File: config.mk
export PLATFORM = asap7
export DESIGN_NAME = mem_wb_master
export DESIGN_NICKNAME = d
export VERILOG_FILES = /design/src/rtl/mem_wb_master_pkg.sv /design/src/rtl/mem_wb_master_lane_align.sv /design/src/rtl/mem_wb_master.sv
export SDC_FILE = /design/constraint.sdc
export NUM_CORES = 1
export LEC_CHECK = 0
export ABC_AREA = 1
export BUFFER_PORTS_ARGS = -buffer_cell BUFx4_ASAP7_75t_R
export CAP_MARGIN = 0
export CORE_AREA = 1 1 13.4 16.7
export CORNER = TC
export DETAILED_ROUTE_END_ITERATION = 8
export DIE_AREA = 0 0 14.4 17.7
export PLACE_DENSITY = 0.78
export SYNTH_ARGS = -nofsm -noshare
export SYNTH_HDL_FRONTEND = slang
export SYNTH_SLANG_ARGS = --single-unit
File: constraint.sdc
# times in ps, capacitances in fF
create_clock -name clk_i -period 250 [get_ports clk_i]
set_clock_uncertainty 10 [all_clocks]
set_input_delay 12.5 -clock clk_i [delete_from_list [all_inputs] [get_ports clk_i]]
set_output_delay 12.5 -clock clk_i [all_outputs]
set_load 5 [all_outputs]
File: src/rtl/mem_wb_master_pkg.sv
// Shared types and constants for the mem_wb_master block.
//   mem_size_e  : request access size (BYTE / HALF / WORD, 3 reserved)
//   mem_state_e : master FSM state encoding
//   TIMEOUT_CYCLES_DEFAULT : default bus-abort threshold (used only when
//                            MEM_WB_TIMEOUT_EN is defined)
//   is_misaligned() : request check done before any bus cycle is started
package mem_wb_master_pkg;

  localparam int unsigned TIMEOUT_CYCLES_DEFAULT = 256;

  typedef enum logic [1:0] {
    BYTE      = 2'd0,
    HALF      = 2'd1,
    WORD      = 2'd2,
    SIZE_RSVD = 2'd3
  } mem_size_e;

  typedef enum logic [1:0] {
    ST_IDLE = 2'd0,
    ST_BUS  = 2'd1,
    ST_RESP = 2'd2
  } mem_state_e;

  // Reserved size is treated like a misalignment: rejected without a bus cycle.
  function automatic logic is_misaligned(input logic [1:0] size, input logic [1:0] addr_lo);
    case (size)
      2'd0:    is_misaligned = 1'b0;
      2'd1:    is_misaligned = addr_lo[0];
      2'd2:    is_misaligned = (addr_lo != 2'b00);
      default: is_misaligned = 1'b1;
    endcase
  endfunction

endpackage

File: src/rtl/mem_wb_master_lane_align.sv
// mem_wb_lane_align: purely combinational lane steering for mem_wb_master.
// Ports:
//   addr_lo     in  2   byte offset within the word
//   size        in  2   access size (mem_size_e)
//   is_unsigned in  1   zero-extend loads instead of sign-extend
//   wdata       in  32  right-aligned store data
//   rdata       in  32  raw Wishbone read word
//   sel         out 4   byte-lane enables
//   wdata_rep   out 32  store data replicated across lanes
//   rdata_ext   out 32  extracted and extended load data
module mem_wb_lane_align
  import mem_wb_master_pkg::*;
(
  input  logic [1:0]  addr_lo,
  input  mem_size_e   size,
  input  logic        is_unsigned,
  input  logic [31:0] wdata,
  input  logic [31:0] rdata,
  output logic [3:0]  sel,
  output logic [31:0] wdata_rep,
  output logic [31:0] rdata_ext
);

  logic [31:0] shifted;

  always_comb begin
    // Move the addressed lane down to bit 0; word accesses have offset 0.
    shifted = rdata >> {addr_lo, 3'b000};
    sel       = 4'b1111;
    wdata_rep = wdata;
    rdata_ext = shifted;
    case (size)
      BYTE: begin
        sel       = 4'b0001 << addr_lo;
        wdata_rep = {4{wdata[7:0]}};
        rdata_ext = is_unsigned ? {24'h0, shifted[7:0]}
                                : {{24{shifted[7]}}, shifted[7:0]};
      end
      HALF: begin
        sel       = 4'b0011 << addr_lo;
        wdata_rep = {2{wdata[15:0]}};
        rdata_ext = is_unsigned ? {16'h0, shifted[15:0]}
                                : {{16{shifted[15]}}, shifted[15:0]};
      end
      default: ;
    endcase
  end

endmodule

File: src/rtl/mem_wb_master.sv
// mem_wb_master: turns single load/store requests into Wishbone classic
// cycles and returns a one-cycle response pulse.
// Optional feature: define MEM_WB_TIMEOUT_EN to abort a bus cycle after
// TIMEOUT_CYCLES cycles without ack/err; otherwise the master waits forever.
// Ports:
//   clk_i, rst_ni                 clock, async active-low reset
//   req_*                         request handshake (valid/ready) and fields
//   rsp_valid_o/rdata_o/err_o     response pulse, data, error flag
//   wb_cyc_o..wb_sel_o            Wishbone master outputs
//   wb_dat_i, wb_ack_i, wb_err_i  Wishbone slave return
//
// state   | meaning
// IDLE    | ready for a request
// BUS     | cyc/stb asserted, waiting for ack/err (or timeout)
// RESP    | one-cycle response pulse
module mem_wb_master
  import mem_wb_master_pkg::*;
#(
  parameter int unsigned TIMEOUT_CYCLES = TIMEOUT_CYCLES_DEFAULT
) (
  input  logic        clk_i,
  input  logic        rst_ni,
  input  logic        req_valid_i,
  output logic        req_ready_o,
  input  logic        req_we_i,
  input  logic [31:0] req_addr_i,
  input  logic [31:0] req_wdata_i,
  input  logic [1:0]  req_size_i,
  input  logic        req_unsigned_i,
  output logic        rsp_valid_o,
  output logic [31:0] rsp_rdata_o,
  output logic        rsp_err_o,
  output logic        wb_cyc_o,
  output logic        wb_stb_o,
  output logic        wb_we_o,
  output logic [31:0] wb_adr_o,
  output logic [31:0] wb_dat_o,
  output logic [3:0]  wb_sel_o,
  input  logic [31:0] wb_dat_i,
  input  logic        wb_ack_i,
  input  logic        wb_err_i
);

  mem_state_e  state_q, state_d;
  logic        accept, reject, in_bus, term, tmo_hit;
  logic [31:0] addr_q, wdata_q, rdata_q;
  logic        we_q, uns_q, err_q;
  mem_size_e   size_q;
  logic [3:0]  sel;
  logic [31:0] wdata_rep, rdata_ext;

  assign accept = req_valid_i & (state_q == ST_IDLE);
  assign reject = is_misaligned(req_size_i, req_addr_i[1:0]);
  assign in_bus = (state_q == ST_BUS);
  assign term   = in_bus & (wb_ack_i | wb_err_i);

`ifdef MEM_WB_TIMEOUT_EN
  localparam int CNT_W = $clog2(TIMEOUT_CYCLES + 1);
  logic [CNT_W-1:0] tmo_cnt_q;

  // Counter value equals the number of completed BUS cycles, so the
  // TIMEOUT_CYCLES-th BUS cycle is the last one.
  always_ff @(posedge clk_i or negedge rst_ni) begin
    if (!rst_ni)     tmo_cnt_q <= '0;
    else if (accept) tmo_cnt_q <= '0;
    else if (in_bus) tmo_cnt_q <= tmo_cnt_q + CNT_W'(1);
  end

  assign tmo_hit = in_bus & ~term & (tmo_cnt_q == CNT_W'(TIMEOUT_CYCLES - 1));
`else
  assign tmo_hit = 1'b0;
  // A zero threshold only matters when the timeout is built in.
  if (TIMEOUT_CYCLES == 0) begin : g_tmo_unused
  end
`endif

  always_ff @(posedge clk_i or negedge rst_ni) begin
    if (!rst_ni) state_q <= ST_IDLE;
    else         state_q <= state_d;
  end

  always_comb begin
    state_d = state_q;
    case (state_q)
      ST_IDLE: if (accept) state_d = reject ? ST_RESP : ST_BUS;
      ST_BUS:  if (term || tmo_hit) state_d = ST_RESP;
      ST_RESP: state_d = ST_IDLE;
      default: state_d = ST_IDLE;
    endcase
  end

  always_ff @(posedge clk_i or negedge rst_ni) begin
    if (!rst_ni) begin
      addr_q  <= '0;
      wdata_q <= '0;
      we_q    <= 1'b0;
      uns_q   <= 1'b0;
      size_q  <= BYTE;
      rdata_q <= '0;
      err_q   <= 1'b0;
    end else if (accept) begin
      addr_q  <= req_addr_i;
      wdata_q <= req_wdata_i;
      we_q    <= req_we_i;
      uns_q   <= req_unsigned_i;
      size_q  <= mem_size_e'(req_size_i);
      rdata_q <= '0;
      err_q   <= reject;
    end else if (term) begin
      // err wins over ack; stores and errors return zero data
      rdata_q <= (wb_err_i | we_q) ? 32'h0 : rdata_ext;
      err_q   <= wb_err_i;
    end else if (tmo_hit) begin
      rdata_q <= '0;
      err_q   <= 1'b1;
    end
  end

  mem_wb_lane_align u_align (
    .addr_lo     (addr_q[1:0]),
    .size        (size_q),
    .is_unsigned (uns_q),
    .wdata       (wdata_q),
    .rdata       (wb_dat_i),
    .sel         (sel),
    .wdata_rep   (wdata_rep),
    .rdata_ext   (rdata_ext)
  );

  // Bus and response outputs are gated by state so everything idles at 0.
  always_comb begin
    req_ready_o = (state_q == ST_IDLE);
    wb_cyc_o    = in_bus;
    wb_stb_o    = in_bus;
    wb_we_o     = in_bus & we_q;
    wb_adr_o    = in_bus ? {addr_q[31:2], 2'b00} : 32'h0;
    wb_sel_o    = in_bus ? sel : 4'h0;
    wb_dat_o    = in_bus ? wdata_rep : 32'h0;
    rsp_valid_o = (state_q == ST_RESP);
    rsp_rdata_o = (state_q == ST_RESP) ? rdata_q : 32'h0;
    rsp_err_o   = (state_q == ST_RESP) & err_q;
  end

endmodule

==> results of run 1 <==
## sequential cells by signal (all words and copies together) (netlist names)
register	flops
size_q	2
wdata_q	32
rdata_q	32
state_q	2
we_q	1
err_q	1
uns_q	1
addr_q	32
## layout make-up
cell class,count,share of cell area (%)
Clock inverter,7,0.651
Tie cell,105,2.74
Inverter,64,1.90
Sequential cell,103,23.3
Clock buffer,9,0.547
Multi-Input combinational cell,485,30.4
Timing Repair Buffer,600,38.6
Tap cell,114,1.98
## cells by family after synthesis
kind of cell           Yosys count  share of synthesized area (%)
AND/OR/NAND/NOR                289                           27.6
buffers and inverters          120                           8.16
other                            2                         0.0947
flip-flops                     103                           42.3
AO/OA/AOI/OAI                  196                           21.8
## cells in the mapped netlist
cell | number | share of area (%)
OA211x2 | 5 | 0.63
OA21x2 | 16 | 1.8
OR3x1 | 10 | 0.95
NOR2x2 | 1 | 0.16
AO21x1 | 95 | 9.0
AO22x1 | 2 | 0.28
BUFx4f | 1 | 0.13
AND2x2 | 9 | 0.85
INVx1 | 61 | 2.9
BUFx6f | 1 | 0.16
INVx6 | 1 | 0.13
OR2x2 | 14 | 1.3
AND3x1 | 56 | 5.3
BUFx3 | 4 | 0.38
TIELOx1 | 1 | 0.047
NAND2x2 | 3 | 0.47
OAI22x1 | 8 | 1.3
OAI21x1 | 46 | 5.8
BUFx2 | 48 | 3.8
NAND2x1 | 47 | 4.5
DFFASRHQNx1 | 103 | 42
TIEHIx1 | 1 | 0.047
INVx2 | 2 | 0.13
AOI22x1 | 1 | 0.16
AOI21x1 | 22 | 2.8
BUFx12f | 2 | 0.57
NOR2x1 | 149 | 14
AO32x1 | 1 | 0.13
## layout by cell type, fill, tap and decap left out, drive strengths merged
| cell | n |
|---|---|
| AND3 | 56 |
| OR3 | 10 |
| TIEHI | 103 |
| INV | 69 |
| OA21 | 16 |
| NAND2 | 50 |
| DFFASRHQN | 103 |
| CKINVDC | 2 |
| AND2 | 9 |
| OR2 | 14 |
| OAI21 | 46 |
| AOI21 | 22 |
| OAI22 | 8 |
| AO32 | 1 |
| NOR2 | 150 |
| AOI22 | 1 |
| AO22 | 2 |
| BUF | 609 |
| OA211 | 5 |
| TIELO | 2 |
| AO21 | 95 |
## path summary, 6_finish.rpt
path | startpoint | end | slack (ps) | depth (start not counted)
min in group clk_i | wb_dat_i[28] | rdata_q[28] | 2 | 6
worst min-delay path | rst_ni | wdata_q[23] | 1 | 5
max in group asynchronous | rst_ni | rdata_q[15] | 125 | 6
worst min register to register | rdata_q[7] | rdata_q[7] | 48 | 1
worst max-delay path | size_q[1] | wb_dat_o[29] | -79 | 8
worst max register to register | state_q[1] | rdata_q[27] | -39 | 9
## power breakdown
group | switching, mW | total [mW] | internal [mW] | leakage (nW)
clock network | 0.198 | 0.281 | 0.0824 | 1.88
registers | 0.255 | 0.942 | 0.687 | 16.7
logic | 1.47 | 2.97 | 1.50 | 146
total | 1.93 | 4.19 | 2.26 | 164
## critical path, delay by kind of cell, from the launching register on
kind / cells / cell delay (ps)
AOI/OAI and AO/OA: 2 / 37
buffers and inverters: 4 / 79
DFF: 1 / 73
and+or+nand+nor: 2 / 42
## per-layer routing
layer	GRT usage, %	part of all wire (%)	up-vias
M1	-	-	3502
M2	27.3	27	5517
M3	33.0	53	1233
M4	4.94	14	231
M5	3.77	5.4	0
M6	0	0	0
M7	0	0	-
## what timing repair did
action	CTS	global route
setup buffers	23	21
pin swaps	15	20
endpoints found under the setup margin	125	201
cloned	8	17
hold buffers	238	27
gates resized for setup	186	184
hold endpoints to repair	202	27
==> flow_metrics.tcl, run 1 <==
set metrics [dict create \
    maxCapViolations 0 \
    dieArea_sq_um 255 \
    p_leak_nw 164 \
    grt_pass1_vias 8819 \
    clkSlewWorstSetupHoldPaths_ps 36 \
    syn_area_sq_um 92.3 \
    drc 0 \
    power_mw 4.19 \
    nFillCells 518 \
    start_kind "flop" \
    crit_slowest_cell "DFFASRHQNx1" \
    core_area_sq_um 190 \
    fin_setup_tns_ps -8216 \
    hold_slack_ps 1.08 \
    first_iter_violations 316 \
    ys_seq_elements 103 \
    syn2layout_area_growth_pct 81.9 \
    syn_avg_cell_area_sq_um 0.130 \
    place.gp.congestion 0.577 \
    critPathCaptureType "primary output" \
    fin_crit_ps 329 \
    ys_warn_count 1 \
    failed_checks "setup timing" \
    routedWlPerCell_um 2.72 \
    synth_cell_type_count 28 \
    drt_wl_total_um 4040 \
    hold_class "primary input to asynchronous set/reset pin" \
    cts_tree "built" \
    antenna_cells 0 \
    cts_buffers 9 \
    period_share_pct 132 \
    initial_core_util_pct 48.5 \
    worst_pin_slew_ps 100 \
    powerDensity_nw_per_um2 25000 \
    hold_viol 0 \
    vias 10500 \
    dr_wl_m3_um 2150 \
    drive_gt1_share_pct 55.4 \
    pre_cts_ws_ps -7.14 \
    wl_m2_um 1100 \
    rsz0062_at_grt "yes" \
    synthCells 710 \
    seqCellArea_sq_um 39.0 \
    root_buffer "BUFx4" \
    path_common_cell "BUFx6f" \
    grt_pass1_wl_um 4640 \
    clockBufferDepth 2 \
    design_area_sq_um 168 \
    clk_latency_ps 74 \
    h-tree-depth 3 \
    dpl_cell_area_sq_um 126 \
    crit_chain "INVx2 -> BUFx6f -> OR2x2 -> NOR2x1 -> INVx1 -> OA21x2 -> AOI21x1 -> BUFx6f" \
    std_cell_rows 57 \
    nets 1473 \
    slew_headroom_pct 68.7 \
    synth-seq-area-share_pct 42.3 \
    worst-endpoint-arrival_ps 307 \
    status "complete, but fails checks" \
    grt_max_degree 50 \
    required_ps 228 \
    fmax_ghz 3.04 \
    track_usage_pct 14.3 \
    die_w_um 14.4 \
    die_h_um 17.7 \
    fin_util_pct 88.2 \
    finalMaxSlewViolations 0 \
    cts.sinks 103 \
    fin_cells 1487 \
    portBuffers 208 \
    path_class "flop to primary output" \
    m4WireLength_um 581 \
    dp_hpwl_um 1810 \
    setup_viol 207 \
    cp_max_fo 6 \
    ir_drop_mv 8.63 \
    slowest_delay_ps 73 \
    fin_ws_ps -79.1 \
    ant_nets 0 \
    via_per_inst 7.05 \
    ioPinCount 211 \
    dp_cells 1142 \
    firstDrtPassIters 6 \
    multi_input_area_sq_um 51.0 \
    grt_overflow_total 0 \
]
Power figures use the tool's default switching activity.
==> run 2, diff against run 1 <==
--- a/config.mk
+++ b/config.mk
@@ -6,7 +6,7 @@
 export NUM_CORES = 1
 export LEC_CHECK = 0
 export ABC_AREA = 1
-export BUFFER_PORTS_ARGS = -buffer_cell BUFx4_ASAP7_75t_R
+export BUFFER_PORTS_ARGS = -buffer_cell BUFx2_ASAP7_75t_R
 export CAP_MARGIN = 0
 export CORE_AREA = 1 1 13.4 16.7
 export CORNER = TC
==> flow_metrics.tcl, run 2 (synthesized netlist as in run 1, its figures left out) <==
set metrics [dict create \
    status "complete, but fails checks" \
    failed_checks "hold timing, setup timing" \
    routedWlPerCell_um 2.36 \
    fin_cells 1504 \
    grt_max_degree 42 \
    powerDensity_nw_per_um2 23300 \
    reg.largest.list "addr_q x32, rdata_q x32, wdata_q x32" \
    maxCapViolations 0 \
    initial_core_util_pct 48.5 \
    die_w_um 14.4 \
    track_usage_pct 14.0 \
    p_leak_nw 133 \
    required_ps 228 \
    antenna_cells 0 \
    cts.sinks 103 \
    fin_ws_ps -66.7 \
    dieArea_sq_um 255 \
    finalMaxSlewViolations 0 \
    drt_wl_total_um 3550 \
    seqCellArea_sq_um 39.0 \
    place.gp.congestion 0.589 \
    h-tree-depth 3 \
    core_area_sq_um 190 \
    cpLargestDelayFamily "buffers and inverters" \
    drc 0 \
    fin_util_pct 80.4 \
    syn2layout_area_growth_pct 65.8 \
    cts_buffers 9 \
    design_area_sq_um 153 \
    dpl_cell_area_sq_um 119 \
    path_class "flop to primary output" \
    hold_class "primary input to flop" \
    ioPinCount 211 \
    final_common_cell "BUFx2" \
    first_iter_violations 233 \
    slowest_delay_ps 72 \
    ir_drop_mv 7.80 \
    worst-endpoint-arrival_ps 294 \
    grt_pass1_vias 8792 \
    via_per_inst 6.67 \
    portBuffers 208 \
    fmax_ghz 3.16 \
    most-common-layout-cells "BUFx2, NOR2x1, BUFx3" \
    start_kind "flop" \
    critPathCaptureType "primary output" \
    nets 1490 \
    setup_viol 206 \
    clockBufferDepth 2 \
    dp_hpwl_um 1790 \
    std_cell_rows 57 \
    clkSlewWorstSetupHoldPaths_ps 36 \
    fin_crit_ps 317 \
    rsz0062_at_grt "yes" \
    ant_nets 0 \
    root_buffer "BUFx4" \
    worst_pin_slew_ps 145 \
    hold_viol 1 \
    dp_cells 1143 \
    slew_headroom_pct 54.6 \
    drive_gt1_share_pct 51.2 \
    cts_tree "built" \
    grt_overflow_total 0 \
    cp_max_fo 6 \
    multi_input_area_sq_um 47.4 \
    nFillCells 738 \
    ff2ff_setup_slack_ps -36 \
    critPathBufInv 4 \
    crit_chain "INVx2 -> BUFx6f -> OR2x2 -> NOR2x1 -> INVx1 -> OA21x2 -> AOI21x1 -> BUFx3" \
    vias 10000 \
    hold_slack_ps -1.56 \
    crit_slowest_cell "DFFASRHQNx1" \
    period_share_pct 127 \
    firstDrtPassIters 4 \
    grt_pass1_wl_um 4560 \
    clk_latency_ps 68 \
    die_h_um 17.7 \
]
## run 2: worst paths after layout
check                                      from      endpoint  cells after the start
worst max-delay path                  size_q[1]  wb_dat_o[24]                      8
max in group asynchronous                rst_ni     addr_q[1]                      6
worst max register to register       state_q[0]     addr_q[7]                      6
worst min register to register            err_q         err_q                      1
worst min-delay path            req_wdata_i[10]   wdata_q[10]                      5
min in group asynchronous                rst_ni   rdata_q[14]                      6
## run 2: final cells by class
class / instances / area share (%)
clock buffer: 11 / 0.848
sequential: 103 / 25.5
timing repair buffer: 617 / 35.0
tap: 114 / 2.17
inverter: 64 / 2.02
tie: 105 / 3.00
multi-input combinational: 485 / 30.9
clock inverter: 5 / 0.505
## run 2: what timing repair did
item                       CTS  global route
hold buffers               236            82
setup buffers               11             5
setup endpoints to repair  129           206
pin swaps                   15             6
cloned                       8             4
gates resized for setup    210            17
hold endpoints to repair   170            57
## run 2: report_power, final
part | internal [mW] | switching (mW)
Combinational | 1.08 | 1.30
Clock | 0.110 | 0.189
Sequential | 0.686 | 0.202
Total | 1.88 | 1.69
## run 2: worst reg2reg max path, delay by kind of cell (launching register included)
family	cells	stage delay (ps)
buffers and inverters	3	93
DFF	1	78
and+or+nand+nor	2	75
AOI/OAI and AO/OA	1	26
## run 2: routing by layer
| layer | part of all wire (%) | GRT usage (%) | vias to the layer above | routed length, um |
|---|---|---|---|---|
| M7 | 0 | 0 | - | 0 |
| M1 | - | - | 3536 | - |
| M5 | 5.7 | 4.33 | 2 | 201 |
| M4 | 14 | 4.09 | 190 | 505 |
| M6 | 0 | 0 | 0 | 0 |
| M3 | 53 | 31.8 | 1110 | 1890 |
| M2 | 27 | 27.6 | 5195 | 951 |
## run 2: per-stage QoR
| step | setup slack, ps | power, mW | setup TNS, ps |
|---|---|---|---|
| finish | -66.7 | 3.57 | -7721 |
| global route | -73.4 | 3.64 | -9035 |
| CTS | -61.9 | 3.38 | -6092 |
| detailed placement | -6.31 | 2.75 | -73.8 |
| global placement | 1.51 | 2.74 | 0 |
| floorplan | -28.6 | 2.34 | -513 |
==> run 3, diff against run 2 <==
--- a/config.mk
+++ b/config.mk
@@ -13,6 +13,7 @@
 export DETAILED_ROUTE_END_ITERATION = 8
 export DIE_AREA = 0 0 14.4 17.7
 export PLACE_DENSITY = 0.78
+export SETUP_SLACK_MARGIN = 10.0
 export SYNTH_ARGS = -nofsm -noshare
 export SYNTH_HDL_FRONTEND = slang
 export SYNTH_SLANG_ARGS = --single-unit
==> flow_metrics.tcl, run 3 (synthesized netlist as in run 1, its figures left out) <==
set metrics [dict create \
    status "complete, but fails checks" \
    failed_checks "setup timing" \
    slowest_delay_ps 81 \
    critPathBufInv 3 \
    sw_frac_of_total_pct 46.3 \
    clkSlewWorstSetupHoldPaths_ps 32 \
    period_share_pct 133 \
    path_class "flop to primary output" \
    power.internal_mw 2.34 \
    reg.largest.list "addr_q x32, rdata_q x32, wdata_q x32" \
    antenna_cells 0 \
    syn2layout_area_growth_pct 86.0 \
    via_per_inst 7.25 \
    fin_crit_ps 332 \
    place.gp.congestion 0.597 \
    h-tree-depth 3 \
    slew_headroom_pct 69.3 \
    rsz0062_at_grt "yes" \
    start_kind "flop" \
    hold_viol 0 \
    pwr-share-clk_pct 6.3 \
    cts.sinks 103 \
    setup_viol 207 \
    track_usage_pct 16.6 \
    finalMaxSlewViolations 0 \
    required_ps 228 \
    grt_overflow_total 0 \
    grt_pass1_vias 9479 \
    fin_setup_tns_ps -10248 \
    dp_hpwl_um 1770 \
    initial_core_util_pct 48.5 \
    p_sw_mw 2.01 \
    cp_max_fo 6 \
    fmax_ghz 3.01 \
    drive_gt1_share_pct 58.7 \
    die_h_um 17.7 \
    seq_power_share_pct 21.9 \
    drt_wl_total_um 4510 \
    worst-endpoint-arrival_ps 309 \
    grt_max_degree 45 \
    nets 1545 \
    crit_chain "INVx2 -> OR2x2 -> NOR2x1 -> INVx1 -> OA21x2 -> AOI21x1 -> BUFx3" \
    cts_tree "built" \
    crit_slowest_cell "DFFASRHQNx1" \
    hold_class "primary input to flop" \
    dpl_cell_area_sq_um 119 \
    std_cell_rows 57 \
    p_leak_nw 167 \
    multi_input_area_sq_um 51.7 \
    powerDensity_nw_per_um2 25300 \
    root_buffer "BUFx4" \
    vias 11300 \
    seqCellArea_sq_um 39.0 \
    dieArea_sq_um 255 \
    cts_buffers 9 \
    fin_ws_ps -81.7 \
    cpLargestDelayFamily "flip-flops" \
    grt_pass1_wl_um 5280 \
    clk_latency_ps 70 \
    die_w_um 14.4 \
    drc 0 \
    design_area_sq_um 172 \
    maxCapViolations 0 \
    first_iter_violations 319 \
    final_common_cell "BUFx2" \
    clockBufferDepth 2 \
    worst_pin_slew_ps 98.2 \
    core_area_sq_um 190 \
    p_comb_share_pct 71.8 \
    nFillCells 451 \
    most-common-layout-cells "BUFx2, DFFASRHQNx1, TIEHIx1" \
    portBuffers 208 \
    pre_cts_ws_ps -0.570 \
    critPathCaptureType "primary output" \
    ir_drop_mv 8.23 \
    ioPinCount 211 \
    ant_nets 0 \
    firstDrtPassIters 4 \
    routedWlPerCell_um 2.90 \
]
[run 3: cell count changes in the layout (fill, tap and decap cells not counted), moves of 5 or more]
cell     before  now
BUFx16f       0    6
BUFx3       107   91
NOR2x1      125   54
NOR2x2       25   96
BUFx6f       63   93
BUFx12f      11   45
INVx3         0    5
INVx1        58   51
[run 3: cell type report]
cell class | instances | area share (%)
well taps | 114 | 1.94
tie cells | 105 | 2.67
inverters | 64 | 1.89
repair inverters | 1 | 0.0424
repair buffers | 671 | 39.6
multi-input cells | 485 | 30.1
clock inverters | 4 | 0.323
clock buffers | 11 | 0.696
flip-flops and latches | 103 | 22.7
[run 3: path summary, 6_finish.rpt]
check	from	endpoint	slack, ps	cells past startpoint
setup / recovery	size_q[1]	wb_dat_o[29]	-82	7
hold / removal	req_addr_i[4]	addr_q[4]	2	5
setup reg to reg	size_q[1]	rdata_q[28]	-50	9
hold reg to reg	rdata_q[7]	rdata_q[7]	54	1
max in group asynchronous	rst_ni	wdata_q[2]	116	7
min in group asynchronous	rst_ni	wdata_q[11]	14	6
[run 3: power by group through the flow]
stage	Sequential [mW]	Combinational [mW]	Clock (mW)
3_5_place_dp	0.870	1.90	0
3_3_place_gp	0.867	1.89	0
2_1_floorplan	0.854	1.51	0
4_1_cts	0.878	2.72	0.263
6_report	0.953	3.12	0.275
5_1_grt	0.953	3.17	0.279
[run 3: timing repair]
item	in CTS	in global routing
setup endpoints to repair	188	207
endpoints found under the hold margin	205	50
gates resized for setup	347	139
hold buffers	246	80
pin swaps	30	36
cloned	34	3
setup buffers	38	13
[run 3: per-stage QoR]
stage / utilization, % / hold slack, ps / power [mW] / std cells
after floorplan: - / -18.7 / 2.36 / 813
after global placement: 62.7 / 7.69 / 2.76 / 1137
after detailed placement: 62.7 / 8.30 / 2.77 / 1137
after CTS: 83.7 / -18.5 / 3.86 / 1470
after global routing: 90.3 / -0.716 / 4.40 / 1558
final: 90.3 / 2.22 / 4.35 / 1558
[run 3: layer usage]
metal / vias up / wire length, um / track usage [%]
M4: 280 / 732 / 5.16
M1: 3645 / - / -
M6: 2 / 4 / 0
M3: 1543 / 2310 / 37.3
M5: 6 / 311 / 5.81
M7: - / 3 / 0
M2: 5822 / 1150 / 32.2
[run 3: worst min-delay path: stages]
cell    delay [ps]
BUFx2           15
BUFx2           17
BUFx2           18
BUFx2           18
AO21x1          21
